### config.mk
export PLATFORM = asap7
export DESIGN_NAME = xfer_sequencer
export DESIGN_NICKNAME = d
export VERILOG_FILES = /design/src/rtl/xfer_pkg.sv /design/src/rtl/idx_onehot.sv /design/src/rtl/xfer_sequencer.sv
export SDC_FILE = /design/constraint.sdc
export NUM_CORES = 1
export LEC_CHECK = 0
export BUFFER_PORTS_ARGS = -buffer_cell BUFx2_ASAP7_75t_R
export CAP_MARGIN = 20
export CELL_PAD_IN_SITES_DETAIL_PLACEMENT = 1
export CELL_PAD_IN_SITES_GLOBAL_PLACEMENT = 1
export CORE_ASPECT_RATIO = 0.6
export CORE_MARGIN = 2
export CORE_UTILIZATION = 50
export CORNER = TC
export DETAILED_ROUTE_END_ITERATION = 8
export GPL_TIMING_DRIVEN = 1
export HOLD_SLACK_MARGIN = 5.0
export PLACE_DENSITY_LB_ADDON = 0.1
export SLEW_MARGIN = 20
export SYNTH_ARGS = -nofsm -noshare
export SYNTH_HDL_FRONTEND = slang
export SYNTH_SLANG_ARGS = --single-unit
### constraint.sdc
# times in ps, capacitances in fF
create_clock -name CLK -period 750 [get_ports CLK]
set_input_delay 187.5 -clock CLK [delete_from_list [all_inputs] [get_ports CLK]]
set_output_delay 187.5 -clock CLK [all_outputs]
set_load 1 [all_outputs]
### src/rtl/xfer_pkg.sv
// Shared definitions for the register-transfer strobe sequencer:
// command opcodes, sequencer states and settle-count bounds.
package xfer_pkg;

   // Command opcodes; the remaining encodings are reserved and get rejected.
   localparam logic [1:0] OP_MOVE  = 2'd0;
   localparam logic [1:0] OP_CLEAR = 2'd1;

   // Bus settle time, in cycles, before the latch edge.
   localparam int SETTLE_MIN = 1;
   localparam int SETTLE_MAX = 15;
   localparam int CNT_W      = 4;

   typedef enum logic [2:0] {
      S_IDLE,
      S_DRIVE,
      S_LATCH,
      S_RELEASE,
      S_CLEAR,
      S_DONE
   } state_t;

   // Counter load value for the DRIVE phase. Out-of-range settings are
   // clamped so the strobe sequence always keeps its order.
   function automatic logic [CNT_W-1:0] settle_load(input int settle);
      int s;
      s = settle;
      if (s < SETTLE_MIN) s = SETTLE_MIN;
      if (s > SETTLE_MAX) s = SETTLE_MAX;
      return CNT_W'(s - 1);
   endfunction

endpackage

### src/rtl/idx_onehot.sv
// Register index to one-hot select. Indices that name no register,
// or a deasserted enable, give an all-zero vector.
module idx_onehot #(
   parameter int NREGS = 8,
   parameter int IDXW  = 3
) (
   input  logic [IDXW-1:0]  idx,
   input  logic             en,
   output logic [NREGS-1:0] onehot
);

   // Decode the index into a single select bit.
   always_comb begin
      onehot = '0;
      for (int unsigned i = 0; i < NREGS; i++) begin
         if (en && (32'(idx) == i)) onehot[i] = 1'b1;
      end
   end

endmodule

### src/rtl/xfer_sequencer.sv
// Register-transfer strobe sequencer. Takes one MOVE or CLEAR command at a
// time over req/ack and runs drive -> settle -> latch edge -> release.
// Every strobe comes straight from a flop, since the registers treat
// latch and clear as edge/asynchronous inputs.
module xfer_sequencer
   import xfer_pkg::*;
#(
   parameter int NREGS  = 8,
   parameter int IDXW   = 3,
   parameter int SETTLE = 2
) (
   input  logic             CLK,
   input  logic             RESET,
   input  logic             req,
   input  logic [1:0]       op,
   input  logic [IDXW-1:0]  src,
   input  logic [IDXW-1:0]  dst,
   output logic             ack,
   output logic             err,
   output logic             busy,
   output logic [NREGS-1:0] oe,
   output logic [NREGS-1:0] hold,
   output logic [NREGS-1:0] latch,
   output logic [NREGS-1:0] clr
);

   localparam logic [CNT_W-1:0] SETTLE_LOAD = settle_load(SETTLE);

   state_t           state;
   logic [CNT_W-1:0] cnt;
   logic [IDXW-1:0]  src_q;
   logic [IDXW-1:0]  dst_q;

   logic [IDXW-1:0]  src_sel;
   logic [IDXW-1:0]  dst_sel;
   logic             src_en;
   logic [NREGS-1:0] src_oh;
   logic [NREGS-1:0] dst_oh;
   logic             src_in;
   logic             dst_in;
   logic             cmd_ok;

   // Decode the live command fields while idle and the captured ones
   // afterwards, so the accept edge already loads the first strobe pattern.
   always_comb begin
      src_sel = (state == S_IDLE) ? src : src_q;
      dst_sel = (state == S_IDLE) ? dst : dst_q;
      src_en  = (state != S_IDLE) || (op == OP_MOVE);
   end

   idx_onehot #(
      .NREGS (NREGS),
      .IDXW  (IDXW)
   ) u_src_oh (
      .idx    (src_sel),
      .en     (src_en),
      .onehot (src_oh)
   );

   idx_onehot #(
      .NREGS (NREGS),
      .IDXW  (IDXW)
   ) u_dst_oh (
      .idx    (dst_sel),
      .en     (1'b1),
      .onehot (dst_oh)
   );

   // Command validity check on the live fields at the accept edge.
   always_comb begin
      src_in = 32'(src) < 32'(NREGS);
      dst_in = 32'(dst) < 32'(NREGS);
      cmd_ok = 1'b0;
      if (op == OP_MOVE)  cmd_ok = src_in && dst_in && (src != dst);
      if (op == OP_CLEAR) cmd_ok = dst_in;
   end

   // Sequencer state and registered strobes. Each transition loads the
   // strobe pattern of the state it enters, so outputs track state exactly.
   always_ff @(posedge CLK or posedge RESET) begin
      if (RESET) begin
         state <= S_IDLE;
         cnt   <= '0;
         src_q <= '0;
         dst_q <= '0;
         ack   <= 1'b0;
         err   <= 1'b0;
         busy  <= 1'b0;
         oe    <= '0;
         hold  <= '1;
         latch <= '0;
         clr   <= '0;
      end else begin
         unique case (state)
            S_IDLE: begin
               ack <= 1'b0;
               err <= 1'b0;
               if (req) begin
                  src_q <= src;
                  dst_q <= dst;
                  busy  <= 1'b1;
                  if (!cmd_ok) begin
                     state <= S_DONE;
                     ack   <= 1'b1;
                     err   <= 1'b1;
                  end else if (op == OP_MOVE) begin
                     state <= S_DRIVE;
                     cnt   <= SETTLE_LOAD;
                     oe    <= src_oh;
                     hold  <= ~dst_oh;
                  end else begin
                     state <= S_CLEAR;
                     clr   <= dst_oh;
                  end
               end
            end
            S_DRIVE: begin
               if (cnt != '0) begin
                  cnt <= cnt - 1'b1;
               end else begin
                  state <= S_LATCH;
                  latch <= dst_oh;
               end
            end
            S_LATCH: begin
               state <= S_RELEASE;
               latch <= '0;
               hold  <= '1;
            end
            S_RELEASE: begin
               state <= S_DONE;
               oe    <= '0;
               ack   <= 1'b1;
            end
            S_CLEAR: begin
               state <= S_DONE;
               clr   <= '0;
               ack   <= 1'b1;
            end
            S_DONE: begin
               state <= S_IDLE;
               ack   <= 1'b0;
               err   <= 1'b0;
               busy  <= 1'b0;
            end
            default: begin
               state <= S_IDLE;
               ack   <= 1'b0;
               err   <= 1'b0;
               busy  <= 1'b0;
               oe    <= '0;
               hold  <= '1;
               latch <= '0;
               clr   <= '0;
            end
         endcase
      end
   end

endmodule

==> results of run 1 <==
## kinds of logic (layout without fill, tap and decap cells)
| kind of cell | count (synthesis) | after routing | synth area share [%] |
|---|---|---|---|
| compound gates | 84 | 84 | 27.8 |
| xor+xnor | 5 | 5 | 2.10 |
| buf+inv | 64 | 101 | 9.32 |
| flops | 47 | 47 | 45.0 |
| other cells | 1 | 47 | 0.110 |
| simple gates | 63 | 63 | 15.6 |
## stage by stage
step,instance area [µm²],total power [mW]
global route,45.7,0.349
finish,45.7,0.335
detailed placement,44.7,0.292
global placement,44.7,0.289
floorplan,41.6,0.264
CTS,45.7,0.337
## worst max path at each step
stage | depth (start not counted) | from | end | slack (ps)
floorplan | 1 | RESET | hold[0]$_DFFE_PP1P_ | 370
global placement | 5 | dst[1] | clr[2]$_DFFE_PP0P_ | 336
detailed placement | 5 | req | clr[4]$_DFFE_PP0P_ | 329
CTS | 3 | state[0]$_DFFE_PP0P_ | clr[3]$_DFFE_PP0P_ | 384
global route | 3 | state[0]$_DFFE_PP0P_ | clr[4]$_DFFE_PP0P_ | 367
finish | 3 | state[0]$_DFFE_PP0P_ | clr[0]$_DFFE_PP0P_ | 384
## power by group through the flow
stage               registers (mW)  clock network (mW)  logic (mW)
floorplan                    0.115                   0       0.149
global placement             0.122                   0       0.167
CTS                          0.120              0.0458       0.170
global route                 0.122              0.0479       0.179
detailed placement           0.123                   0       0.169
finish                       0.120              0.0452       0.169
## layout make-up
type / count / area (µm²)
tie: 47 / 2.06
tap: 48 / 1.40
clock buffer: 8 / 0.933
inverter: 48 / 2.13
sequential: 47 / 17.8
timing repair buffer: 45 / 3.28
multi-input combinational: 152 / 18.1
fill: 566 / 28.2
## worst max-delay path, cell delays in order (launching register included)
cell and delay [ps]:
DFFASRHQNx1_ASAP7_75t_R 107, AND3x1_ASAP7_75t_R 93, AOI211x1_ASAP7_75t_R 109, OAI22x1_ASAP7_75t_R 33
## registers in the layout, indices dropped and copies added, names as in the netlist
| signal | cells |
|---|---|
| cnt | 4 |
| state | 3 |
| oe | 8 |
| ack | 1 |
| busy | 1 |
| dst_q | 3 |
| hold | 8 |
| clr | 8 |
| latch | 8 |
| src_q | 2 |
| err | 1 |
## cell usage after synthesis (all sizes together)
master / number / area [µm²]
AND3: 8 / 0.700
OR4: 6 / 0.612
OR5: 1 / 0.117
OAI22: 17 / 2.48
OA31: 1 / 0.219
AOI211: 2 / 0.350
AO211: 8 / 1.87
AO31: 1 / 0.233
AND5: 2 / 0.408
OAI21: 2 / 0.233
AO222: 1 / 0.175
XNOR2: 5 / 0.831
OA21: 24 / 2.45
AOI21: 2 / 0.233
AO32: 10 / 1.22
AND2: 3 / 0.262
TIEHI: 1 / 0.0437
OR2: 8 / 0.700
AO21: 12 / 1.05
AND4: 4 / 0.408
BUF: 16 / 1.57
OA211: 2 / 0.233
INV: 48 / 2.11
AO221: 1 / 0.146
AO22: 1 / 0.131
NAND2: 14 / 1.22
NAND3: 2 / 0.452
DFFASRHQN: 47 / 17.8
NOR2: 4 / 0.350
OR3: 11 / 0.962
## routing by layer
metal  share of wire (%)  track usage, %  up-vias
M4                    11            2.51       29
M1                     -               -     1029
M3                    45            11.4      177
M6                     0               0        0
M7                     0               0        -
M2                    41            15.1     1625
M5                   2.5            1.42        0
==> impl_results.html, run 1 <==
<table>
<tr><th>Metric</th><th>Value</th></tr>
<tr><th colspan="2">Pwr</th></tr>
<tr><td>Switching part of the total power</td><td>41.3%</td></tr>
<tr><td>Peak VDD IR</td><td>1.58 mV</td></tr>
<tr><td>Comb power frac</td><td>50.5%</td></tr>
<tr><td>Static leakage</td><td>31.3 nW</td></tr>
<tr><td>Power density normalized to cell area</td><td>7330 nW/µm²</td></tr>
<tr><td>Design internal power</td><td>0.196 mW</td></tr>
<tr><td>Portion of total power attributed to the clock network</td><td>13.5%</td></tr>
<tr><td>Reg power frac</td><td>36.0%</td></tr>
<tr><td>Switching component of the power</td><td>0.138 mW</td></tr>
<tr><th colspan="2">Placed design</th></tr>
<tr><td>Post-DP HPWL</td><td>675 µm</td></tr>
<tr><td>Placed Instances</td><td>387</td></tr>
<tr><td>Post-Place Setup Slack</td><td>329 ps</td></tr>
<tr><td>Gp weighted congestion</td><td>0.544</td></tr>
<tr><td>Number of I/O port buffers</td><td>45</td></tr>
<tr><th colspan="2">Routing</th></tr>
<tr><td>Post-detailed-route count of antenna-violating nets</td><td>0</td></tr>
<tr><td>Via/cell ratio</td><td>7.24</td></tr>
<tr><td>DRC violation total after the first TritonRoute iteration</td><td>58</td></tr>
<tr><td>DRT Wirelength</td><td>866 µm</td></tr>
<tr><td>Length of routed M4 wiring</td><td>93 µm</td></tr>
<tr><td>Number of vias in the routed layout</td><td>2860</td></tr>
<tr><td>Average wire per standard cell</td><td>2.19 µm</td></tr>
<tr><td>Number of iterations in the first detailed-routing pass</td><td>3</td></tr>
<tr><td>Post-route DRC violation count</td><td>0</td></tr>
<tr><td>Routed length on M2</td><td>358 µm</td></tr>
<tr><td>M3 wirelength from detailed routing</td><td>393 µm</td></tr>
<tr><th colspan="2">Floorplan</th></tr>
<tr><td>Total die area</td><td>169 µm²</td></tr>
<tr><td>Starting utilization of the core area</td><td>53.6%</td></tr>
<tr><td>DIE HEIGHT</td><td>10.9 µm</td></tr>
<tr><td>Floorplan die width</td><td>15.5 µm</td></tr>
<tr><td>Number of top-level design ports</td><td>46</td></tr>
<tr><td>Placement Rows</td><td>24</td></tr>
<tr><td>Std-Cell Core Area</td><td>73.8 µm²</td></tr>
<tr><th colspan="2">Yosys</th></tr>
<tr><td>Average size of a mapped cell</td><td>0.150 µm²</td></tr>
<tr><td>Cell area after technology mapping</td><td>39.6 µm²</td></tr>
<tr><td>Syn Inst Count</td><td>264</td></tr>
<tr><td>Share of the yosys chip area belonging to registers</td><td>45.0%</td></tr>
<tr><td>Total number of yosys warnings</td><td>1</td></tr>
<tr><td>Number of synthesized register bits</td><td>47</td></tr>
<tr><td>Synth cell types</td><td>38</td></tr>
<tr><th colspan="2">Setup path</th></tr>
<tr><td>Setup crit start kind</td><td>register</td></tr>
<tr><td>Capture point of the worst reg-to-reg path</td><td>clr[0]$_DFFE_PP0P_</td></tr>
<tr><td>CP Data Arrival Time</td><td>403 ps</td></tr>
<tr><td>Required @ worst endpoint</td><td>786 ps</td></tr>
<tr><td>Worst reg2reg path startpoint</td><td>state[0]$_DFFE_PP0P_</td></tr>
<tr><td>R2R depth</td><td>3</td></tr>
<tr><td>Worst Path Class, Setup</td><td>register to register</td></tr>
<tr><td>Critical Path Fanout Max</td><td>17</td></tr>
<tr><td>Setup slack on the worst flop-to-flop path</td><td>384 ps</td></tr>
<tr><td>Category of the worst setup path capture point</td><td>register</td></tr>
<tr><th colspan="2">Timing</th></tr>
<tr><td>Setup repair after global routing missed its margin</td><td>false</td></tr>
<tr><td>Final hold vios</td><td>0</td></tr>
<tr><td>Highest Clock Rate</td><td>2730 MHz</td></tr>
<tr><td>Final WS setup</td><td>384 ps</td></tr>
<tr><td>Number of endpoints failing setup at the final stage</td><td>0</td></tr>
<tr><td>Worst rel slew slack</td><td>31.7%</td></tr>
<tr><td>Final Max Slew Viols</td><td>0</td></tr>
<tr><td>Min Hold Slack</td><td>56.2 ps</td></tr>
<tr><td>Clock period minus final worst setup slack</td><td>366 ps</td></tr>
<tr><td>TNS Setup</td><td>0 ps</td></tr>
<tr><td>Worst Max-Slew Pin Slew</td><td>219 ps</td></tr>
<tr><td>Clk_skew</td><td>3.51 ps</td></tr>
<tr><td>Tcrit/Tclk final</td><td>48.8%</td></tr>
<tr><th colspan="2">Clock tree</th></tr>
<tr><td>Total clock buffers created by CTS</td><td>5</td></tr>
<tr><td>Hold-fix buffers, CTS</td><td>0</td></tr>
<tr><td>Count of instances resized after the clock tree is built</td><td>0</td></tr>
<tr><td>Insertion delay of the later-clocked pin in the worst-skew pair</td><td>58 ps</td></tr>
<tr><td>Count of H-tree levels built during CTS</td><td>2</td></tr>
<tr><td>Bufs on Longest Clock Path</td><td>2</td></tr>
<tr><td>TritonCTS sink count</td><td>47</td></tr>
<tr><td>Post-CTS Setup Repair Bufs</td><td>0</td></tr>
<tr><td>CTS tree</td><td>done</td></tr>
<tr><td>Buffer type at the clock tree root</td><td>BUFx4_ASAP7_75t_R</td></tr>
<tr><td>Post-CTS clock slew at the launch and capture registers of the worst setup and hold paths</td><td>25 ps</td></tr>
<tr><th colspan="2">Global route</th></tr>
<tr><td>Number of global-route vias before repair</td><td>2610</td></tr>
<tr><td>Remaining global-route overflow</td><td>0</td></tr>
<tr><td>All-Layer GR Usage</td><td>6.22%</td></tr>
<tr><td>Pin count of the biggest net entering global routing</td><td>48</td></tr>
<tr><td>Global-route wire length before repair</td><td>1.37 mm</td></tr>
<tr><th colspan="2">Finish</th></tr>
<tr><td>Net count reported at finish</td><td>357</td></tr>
<tr><td>Relative area change from synthesis to final layout</td><td>15.3%</td></tr>
<tr><td>Utilization after layout</td><td>61.8%</td></tr>
<tr><td>Post-Layout Cell Count</td><td>395</td></tr>
<tr><td>Final antenna diode count</td><td>0</td></tr>
<tr><td>Proportion of layout cells with a drive suffix above 1</td><td>32.3%</td></tr>
<tr><td>Top library cells by usage in the layout, fill and taps aside</td><td>47 x DFFASRHQNx1_ASAP7_75t_R, 47 x TIEHIx1_ASAP7_75t_R, 46 x INVx1_ASAP7_75t_R, 46 x BUFx2_ASAP7_75t_R, 24 x OA21x2_ASAP7_75t_R</td></tr>
<tr><th colspan="2">Flow run</th></tr>
<tr><td>Total of max-cap violations</td><td>0</td></tr>
<tr><th colspan="2">Hold path</th></tr>
<tr><td>Path category of the worst min-delay check</td><td>register to register</td></tr>
<tr><td>Worst hold path cell count</td><td>1</td></tr>
<tr><td>Hold Path Origin</td><td>latch[2]$_DFFE_PP0P_</td></tr>
<tr><td>Endpoint, Worst Hold</td><td>latch[2]$_DFFE_PP0P_</td></tr>
<tr><th colspan="2">Status</th></tr>
<tr><td>Result of the run</td><td>completed</td></tr>
</table>
No activity file was read; power rests on OpenSTA's default activity.
==> run 2, diff against run 1 <==
- CORE_UTILIZATION: 50 -> 42
- clock period: 750 -> 328 ps (I/O delays scaled with it)
==> impl_results.html, run 2 (synthesis gave the netlist of run 1 again) <==
<table>
<tr><th>Metric</th><th>Value</th></tr>
<tr><th colspan="2">Setup path</th></tr>
<tr><td>Category of the worst setup path capture point</td><td>register</td></tr>
<tr><td>Worst reg2reg path startpoint</td><td>state[2]$_DFFE_PP0P_</td></tr>
<tr><td>Cell breakdown of the critical path</td><td>AND3x1, BUFx3, AOI211x1, OAI22x1</td></tr>
<tr><td>Critical Path Fanout Max</td><td>8 (-9)</td></tr>
<tr><td>Setup crit start kind</td><td>register</td></tr>
<tr><td>CP Data Arrival Time</td><td>333 ps (-69 ps)</td></tr>
<tr><td>Required @ worst endpoint</td><td>366 ps (-420 ps)</td></tr>
<tr><td>Crit-path slowest cell</td><td>DFFASRHQNx1_ASAP7_75t_R</td></tr>
<tr><td>R2R depth</td><td>4 (+1)</td></tr>
<tr><td>Worst Path Class, Setup</td><td>register to register</td></tr>
<tr><td>Capture point of the worst reg-to-reg path</td><td>clr[3]$_DFFE_PP0P_</td></tr>
<tr><td>Worst stage delay on the critical path</td><td>82 ps (-27 ps)</td></tr>
<tr><td>Setup slack on the worst flop-to-flop path</td><td>33 ps (-351 ps)</td></tr>
<tr><td>Count of buffer and inverter cells on the critical path</td><td>1 (+1)</td></tr>
<tr><td>Family of cells with the greatest summed delay on the critical path</td><td>compound AO/OA/AOI/OAI gates</td></tr>
<tr><th colspan="2">Routing</th></tr>
<tr><td>Post-route DRC violation count</td><td>0 (unchanged)</td></tr>
<tr><td>DRT Wirelength</td><td>881 µm (+1.7%)</td></tr>
<tr><td>Number of vias in the routed layout</td><td>2832 (-0.98%)</td></tr>
<tr><td>Via/cell ratio</td><td>6.86 (-5.3%)</td></tr>
<tr><td>DRC violation total after the first TritonRoute iteration</td><td>63 (+8.6%)</td></tr>
<tr><td>Post-detailed-route count of antenna-violating nets</td><td>0 (unchanged)</td></tr>
<tr><td>Average wire per standard cell</td><td>2.13 µm (-2.7%)</td></tr>
<tr><td>Number of iterations in the first detailed-routing pass</td><td>3 (unchanged)</td></tr>
<tr><th colspan="2">Global route</th></tr>
<tr><td>All-Layer GR Usage</td><td>5.61% (-0.61 points)</td></tr>
<tr><td>Pin count of the biggest net entering global routing</td><td>31 (-35%)</td></tr>
<tr><td>Global-route wire length before repair</td><td>1.39 mm (+1.6%)</td></tr>
<tr><td>Remaining global-route overflow</td><td>0 (unchanged)</td></tr>
<tr><td>Number of global-route vias before repair</td><td>2607 (-0.11%)</td></tr>
<tr><th colspan="2">Pwr</th></tr>
<tr><td>Power density normalized to cell area</td><td>16800 nW/µm² (+130%)</td></tr>
<tr><td>Overall power of the completed layout</td><td>0.787 mW (+140%)</td></tr>
<tr><td>Peak VDD IR</td><td>3.28 mV (+110%)</td></tr>
<tr><td>Static leakage</td><td>32.8 nW (+4.7%)</td></tr>
<tr><th colspan="2">Placed design</th></tr>
<tr><td>Post-Place Setup Slack</td><td>19.6 ps (-309 ps)</td></tr>
<tr><td>Number of I/O port buffers</td><td>45 (unchanged)</td></tr>
<tr><td>Post-DP HPWL</td><td>689 µm (+2.1%)</td></tr>
<tr><td>Gp weighted congestion</td><td>0.532 (-2.2%)</td></tr>
<tr><th colspan="2">Floorplan</th></tr>
<tr><td>Floorplan die width</td><td>16.5 µm (+6.8%)</td></tr>
<tr><td>DIE HEIGHT</td><td>11.5 µm (+5.8%)</td></tr>
<tr><td>Total die area</td><td>191 µm² (+13%)</td></tr>
<tr><td>Starting utilization of the core area</td><td>43.5% (-10 points)</td></tr>
<tr><td>Number of top-level design ports</td><td>46 (unchanged)</td></tr>
<tr><td>Std-Cell Core Area</td><td>90.9 µm² (+23%)</td></tr>
<tr><td>Placement Rows</td><td>27 (+13%)</td></tr>
<tr><th colspan="2">Flow run</th></tr>
<tr><td>Total of max-cap violations</td><td>0 (unchanged)</td></tr>
<tr><th colspan="2">Clock tree</th></tr>
<tr><td>Post-CTS Setup Repair Bufs</td><td>0 (unchanged)</td></tr>
<tr><td>Count of H-tree levels built during CTS</td><td>2 (unchanged)</td></tr>
<tr><td>Insertion delay of the later-clocked pin in the worst-skew pair</td><td>58 ps (about the same)</td></tr>
<tr><td>Buffer type at the clock tree root</td><td>BUFx4_ASAP7_75t_R</td></tr>
<tr><td>Post-CTS clock slew at the launch and capture registers of the worst setup and hold paths</td><td>27 ps (+2 ps)</td></tr>
<tr><td>Total clock buffers created by CTS</td><td>5 (unchanged)</td></tr>
<tr><td>Hold-fix buffers, CTS</td><td>0 (unchanged)</td></tr>
<tr><td>CTS tree</td><td>done</td></tr>
<tr><td>Count of instances resized after the clock tree is built</td><td>0 (unchanged)</td></tr>
<tr><td>Bufs on Longest Clock Path</td><td>2 (unchanged)</td></tr>
<tr><td>TritonCTS sink count</td><td>47 (unchanged)</td></tr>
<tr><th colspan="2">Timing</th></tr>
<tr><td>Tcrit/Tclk final</td><td>89.9% (+41 points)</td></tr>
<tr><td>Clk_skew</td><td>4.01 ps (+0.505 ps)</td></tr>
<tr><td>Worst rel slew slack</td><td>51.7% (+20 points)</td></tr>
<tr><td>TNS Setup</td><td>0 ps (unchanged)</td></tr>
<tr><td>Min Hold Slack</td><td>43.6 ps (-12.6 ps)</td></tr>
<tr><td>Setup repair after global routing missed its margin</td><td>false</td></tr>
<tr><td>Number of endpoints failing setup at the final stage</td><td>0 (unchanged)</td></tr>
<tr><td>Highest Clock Rate</td><td>3390 MHz (+24%)</td></tr>
<tr><td>Worst Max-Slew Pin Slew</td><td>154 ps (-64.3 ps)</td></tr>
<tr><td>Final Max Slew Viols</td><td>0 (unchanged)</td></tr>
<tr><td>Final hold vios</td><td>0 (unchanged)</td></tr>
<tr><td>Final WS setup</td><td>33.1 ps (-351 ps)</td></tr>
<tr><td>Clock period minus final worst setup slack</td><td>295 ps (-71.2 ps)</td></tr>
<tr><th colspan="2">Status</th></tr>
<tr><td>Result of the run</td><td>completed</td></tr>
<tr><th colspan="2">Finish</th></tr>
<tr><td>Final antenna diode count</td><td>0 (unchanged)</td></tr>
<tr><td>Relative area change from synthesis to final layout</td><td>18.4%</td></tr>
<tr><td>Proportion of layout cells with a drive suffix above 1</td><td>34.5% (+2.3 points)</td></tr>
<tr><td>Utilization after layout</td><td>51.6% (-10 points)</td></tr>
<tr><td>Top library cells by usage in the layout, fill and taps aside</td><td>47 x DFFASRHQNx1_ASAP7_75t_R, 47 x TIEHIx1_ASAP7_75t_R, 46 x INVx1_ASAP7_75t_R, 46 x BUFx2_ASAP7_75t_R, 24 x OA21x2_ASAP7_75t_R</td></tr>
<tr><td>Net count reported at finish</td><td>369 (+3.4%)</td></tr>
<tr><th colspan="2">Hold path</th></tr>
<tr><td>Path category of the worst min-delay check</td><td>input port to asynchronous set/reset pin</td></tr>
</table>
[run 2: cell count changes in the layout (fill, tap and decap cells not counted), sizes merged]
cell and delta:
INV +1, BUF +11
[run 2: final cells by class]
type	instances	area, µm²
clock buffers	7	0.787
clock inverters	1	0.0875
fillers	633	44.0
inverters	48	2.13
repair buffers	57	4.39
multi-input cells	152	18.1
well taps	54	1.57
tie cells	47	2.06
flip-flops and latches	47	17.8
[run 2: where the power goes]
group | switching, mW | leakage [nW] | internal [mW]
Combinational | 0.223 | 24.1 | 0.197
Sequential | 0.0440 | 7.67 | 0.222
Clock | 0.0560 | 1.07 | 0.0449
[run 2: worst max path at each step]
stage	start	endpoint	slack, ps	cells after the start
after floorplan	RESET	hold[0]$_DFFE_PP1P_	53	1
after global placement	dst[0]	clr[0]$_DFFE_PP0P_	26	5
final	state[2]$_DFFE_PP0P_	clr[3]$_DFFE_PP0P_	33	4
after CTS	state[2]$_DFFE_PP0P_	clr[3]$_DFFE_PP0P_	32	4
after global routing	state[2]$_DFFE_PP0P_	clr[3]$_DFFE_PP0P_	23	4
after detailed placement	dst[0]	clr[3]$_DFFE_PP0P_	20	5
[run 2: routing by layer]
| metal | wire length, µm | global-route usage, % | up-vias |
|---|---|---|---|
| M7 | 0 | 0 | - |
| M1 | - | - | 1055 |
| M3 | 386 | 9.72 | 140 |
| M4 | 72 | 2.54 | 30 |
| M2 | 398 | 13.8 | 1607 |
| M6 | 0 | 0 | 0 |
| M5 | 23 | 1.34 | 0 |
[run 2: metrics by stage]
stage	cell area, µm²	cells
after floorplan	41.6	310
after global placement	46.0	405
after detailed placement	46.0	405
after CTS	46.9	413
after global routing	46.9	413
final	46.9	413
==> run 3, diff against run 2 <==
- CELL_PAD_IN_SITES_DETAIL_PLACEMENT: 1 -> 0
==> impl_results.html, run 3 (synthesis gave the netlist of run 1 again) <==
<table>
<tr><th>Metric</th><th>Value</th></tr>
<tr><th colspan="2">Pwr</th></tr>
<tr><td>Switching part of the total power</td><td>40.5% (-0.50 points)</td></tr>
<tr><td>Comb power frac</td><td>53.1% (-0.2 points)</td></tr>
<tr><td>Peak VDD IR</td><td>3.35 mV (+1.8%)</td></tr>
<tr><td>Static leakage</td><td>32.9 nW (+0.31%)</td></tr>
<tr><td>Reg power frac</td><td>33.7% (-0.2 points)</td></tr>
<tr><td>Portion of total power attributed to the clock network</td><td>13.2% (+0.4 points)</td></tr>
<tr><td>Power density normalized to cell area</td><td>16800 nW/µm² (about the same)</td></tr>
<tr><td>Design internal power</td><td>0.469 mW (+0.99%)</td></tr>
<tr><td>Overall power of the completed layout</td><td>0.788 mW (+0.15%)</td></tr>
<tr><td>Switching component of the power</td><td>0.319 mW (-1.1%)</td></tr>
<tr><th colspan="2">Timing</th></tr>
<tr><td>Min Hold Slack</td><td>43.3 ps (-0.301 ps)</td></tr>
<tr><td>Highest Clock Rate</td><td>3370 MHz (-0.54%)</td></tr>
<tr><td>Tcrit/Tclk final</td><td>90.4% (+0.48 points)</td></tr>
<tr><td>Worst Max-Slew Pin Slew</td><td>161 ps (+6.22 ps)</td></tr>
<tr><td>Clock period minus final worst setup slack</td><td>296 ps (+1.59 ps)</td></tr>
<tr><td>Worst rel slew slack</td><td>49.8% (-1.9 points)</td></tr>
<tr><td>Final WS setup</td><td>31.5 ps (-1.59 ps)</td></tr>
<tr><td>Final hold vios</td><td>0 (unchanged)</td></tr>
<tr><td>Final Max Slew Viols</td><td>0 (unchanged)</td></tr>
<tr><td>Clk_skew</td><td>3.09 ps (-0.919 ps)</td></tr>
<tr><td>Number of endpoints failing setup at the final stage</td><td>0 (unchanged)</td></tr>
<tr><td>TNS Setup</td><td>0 ps (unchanged)</td></tr>
<tr><td>Setup repair after global routing missed its margin</td><td>false</td></tr>
<tr><th colspan="2">Setup path</th></tr>
<tr><td>Worst stage delay on the critical path</td><td>82 ps (about the same)</td></tr>
<tr><td>Family of cells with the greatest summed delay on the critical path</td><td>compound AO/OA/AOI/OAI gates</td></tr>
<tr><td>Category of the worst setup path capture point</td><td>register</td></tr>
<tr><td>Critical Path Fanout Max</td><td>8 (unchanged)</td></tr>
<tr><td>Required @ worst endpoint</td><td>365 ps (about the same)</td></tr>
<tr><td>Worst Path Class, Setup</td><td>register to register</td></tr>
<tr><td>Crit-path slowest cell</td><td>DFFASRHQNx1_ASAP7_75t_R</td></tr>
<tr><td>CP Data Arrival Time</td><td>333 ps (about the same)</td></tr>
<tr><td>Cell breakdown of the critical path</td><td>AND3x1, BUFx3, AOI211x1, OAI22x1</td></tr>
<tr><td>Setup crit start kind</td><td>register</td></tr>
<tr><td>Count of buffer and inverter cells on the critical path</td><td>1 (unchanged)</td></tr>
<tr><th colspan="2">Finish</th></tr>
<tr><td>Sequential cell area</td><td>17.8 µm² (unchanged)</td></tr>
<tr><td>Utilization after layout</td><td>51.6% (+0.080 points)</td></tr>
<tr><td>Relative area change from synthesis to final layout</td><td>18.6%</td></tr>
<tr><td>Net count reported at finish</td><td>369 (unchanged)</td></tr>
<tr><td>Proportion of layout cells with a drive suffix above 1</td><td>34.5% (unchanged)</td></tr>
<tr><td>Top library cells by usage in the layout, fill and taps aside</td><td>47 x DFFASRHQNx1_ASAP7_75t_R, 47 x TIEHIx1_ASAP7_75t_R, 46 x INVx1_ASAP7_75t_R</td></tr>
<tr><td>Multi-input gate area</td><td>18.1 µm² (unchanged)</td></tr>
<tr><td>Fill cells</td><td>488 (-23%)</td></tr>
<tr><td>Final antenna diode count</td><td>0 (unchanged)</td></tr>
<tr><th colspan="2">Global route</th></tr>
<tr><td>Number of global-route vias before repair</td><td>2456 (-5.8%)</td></tr>
<tr><td>Global-route wire length before repair</td><td>1.33 mm (-4.3%)</td></tr>
<tr><td>Pin count of the biggest net entering global routing</td><td>31 (unchanged)</td></tr>
<tr><td>Remaining global-route overflow</td><td>0 (unchanged)</td></tr>
<tr><td>All-Layer GR Usage</td><td>5.39% (-0.22 points)</td></tr>
<tr><th colspan="2">Floorplan</th></tr>
<tr><td>DIE HEIGHT</td><td>11.5 µm (unchanged)</td></tr>
<tr><td>Total die area</td><td>191 µm² (unchanged)</td></tr>
<tr><td>Starting utilization of the core area</td><td>43.5% (unchanged)</td></tr>
<tr><td>Floorplan die width</td><td>16.5 µm (unchanged)</td></tr>
<tr><td>Number of top-level design ports</td><td>46 (unchanged)</td></tr>
<tr><td>Placement Rows</td><td>27 (unchanged)</td></tr>
<tr><td>Std-Cell Core Area</td><td>90.9 µm² (unchanged)</td></tr>
<tr><th colspan="2">Clock tree</th></tr>
<tr><td>Insertion delay of the later-clocked pin in the worst-skew pair</td><td>58 ps (about the same)</td></tr>
<tr><td>TritonCTS sink count</td><td>47 (unchanged)</td></tr>
<tr><td>Total clock buffers created by CTS</td><td>5 (unchanged)</td></tr>
<tr><td>Count of H-tree levels built during CTS</td><td>2 (unchanged)</td></tr>
<tr><td>Post-CTS clock slew at the launch and capture registers of the worst setup and hold paths</td><td>26 ps (about the same)</td></tr>
<tr><td>CTS tree</td><td>done</td></tr>
<tr><td>Count of instances resized after the clock tree is built</td><td>0 (unchanged)</td></tr>
<tr><td>Buffer type at the clock tree root</td><td>BUFx4_ASAP7_75t_R</td></tr>
<tr><td>Bufs on Longest Clock Path</td><td>2 (unchanged)</td></tr>
<tr><td>Post-CTS Setup Repair Bufs</td><td>0 (unchanged)</td></tr>
<tr><td>Hold-fix buffers, CTS</td><td>0 (unchanged)</td></tr>
<tr><th colspan="2">Routing</th></tr>
<tr><td>Via/cell ratio</td><td>6.75 (-1.5%)</td></tr>
<tr><td>Number of vias in the routed layout</td><td>2789 (-1.5%)</td></tr>
<tr><td>Number of iterations in the first detailed-routing pass</td><td>3 (unchanged)</td></tr>
<tr><td>Post-route DRC violation count</td><td>0 (unchanged)</td></tr>
<tr><td>Post-detailed-route count of antenna-violating nets</td><td>0 (unchanged)</td></tr>
<tr><td>DRT Wirelength</td><td>835 µm (-5.2%)</td></tr>
<tr><td>DRC violation total after the first TritonRoute iteration</td><td>117 (+86%)</td></tr>
<tr><td>Average wire per standard cell</td><td>2.02 µm (-5.2%)</td></tr>
<tr><th colspan="2">Placed design</th></tr>
<tr><td>Post-DP HPWL</td><td>653 µm (-5.3%)</td></tr>
<tr><td>Post-Place Setup Slack</td><td>21.5 ps (+1.92 ps)</td></tr>
<tr><td>Gp weighted congestion</td><td>0.532 (unchanged)</td></tr>
<tr><td>Number of I/O port buffers</td><td>45 (unchanged)</td></tr>
<tr><th colspan="2">Flow run</th></tr>
<tr><td>Total of max-cap violations</td><td>0 (unchanged)</td></tr>
<tr><th colspan="2">Status</th></tr>
<tr><td>Result of the run</td><td>completed</td></tr>
<tr><th colspan="2">Hold path</th></tr>
<tr><td>Path category of the worst min-delay check</td><td>input port to asynchronous set/reset pin</td></tr>
</table>
run 3: changes by cell type in the layout (fill, tap and decap cells not counted):
| cell | before | now |
|---|---|---|
| BUFx2_ASAP7_75t_R | 46 | 45 |
| BUFx8_ASAP7_75t_R | 0 | 2 |
| BUFx10_ASAP7_75t_R | 1 | 0 |
run 3: cell type report:
| cell class | count | share of cell area (%) |
|---|---|---|
| tap | 54 | 3.35 |
| tie | 47 | 4.38 |
| multi-input combinational | 152 | 38.4 |
| timing repair buffer | 57 | 9.34 |
| clock buffer | 7 | 1.83 |
| clock inverter | 1 | 0.186 |
| inverter | 48 | 4.53 |
| sequential | 47 | 37.9 |
run 3: metal layers:
metal / up-vias / wire length (µm) / part of all wire, % / global-route usage (%)
M6: 0 / 0 / 0 / 0
M2: 1575 / 394 / 47 / 14.1
M4: 28 / 69 / 8.3 / 2.38
M5: 0 / 25 / 3.0 / 1.51
M7: - / 0 / 0 / 0
M1: 1054 / - / - / -
M3: 132 / 346 / 41 / 8.55
run 3: path summary, 6_finish.rpt:
| kind | start | end | slack (ps) | cells after the start |
|---|---|---|---|---|
| worst max-delay path | state[2]$_DFFE_PP0P_ | clr[3]$_DFFE_PP0P_ | 32 | 4 |
| worst min-delay path | RESET | oe[7]$_DFFE_PP0P_ | 43 | 2 |
| worst max register to register | state[2]$_DFFE_PP0P_ | clr[3]$_DFFE_PP0P_ | 32 | 4 |
| worst min register to register | latch[0]$_DFFE_PP0P_ | latch[0]$_DFFE_PP0P_ | 55 | 1 |
| max in group asynchronous | RESET | ack$_DFFE_PP0N_ | 209 | 3 |
| min in group CLK | src[0] | src_q[0]$_DFFE_PP0P_ | 51 | 2 |
run 3: power groups by stage:
stage | clock network [mW] | logic, mW | registers, mW
2_1_floorplan | 0 | 0.341 | 0.263
3_3_place_gp | 0 | 0.420 | 0.270
3_5_place_dp | 0 | 0.420 | 0.271
4_1_cts | 0.107 | 0.422 | 0.266
5_1_grt | 0.113 | 0.444 | 0.269
6_report | 0.104 | 0.418 | 0.266
run 3: through the flow:
step,cell area [µm²],cells
CTS,47.0,413
detailed placement,46.0,405
global placement,46.0,405
floorplan,41.6,310
global route,47.0,413
finish,47.0,413
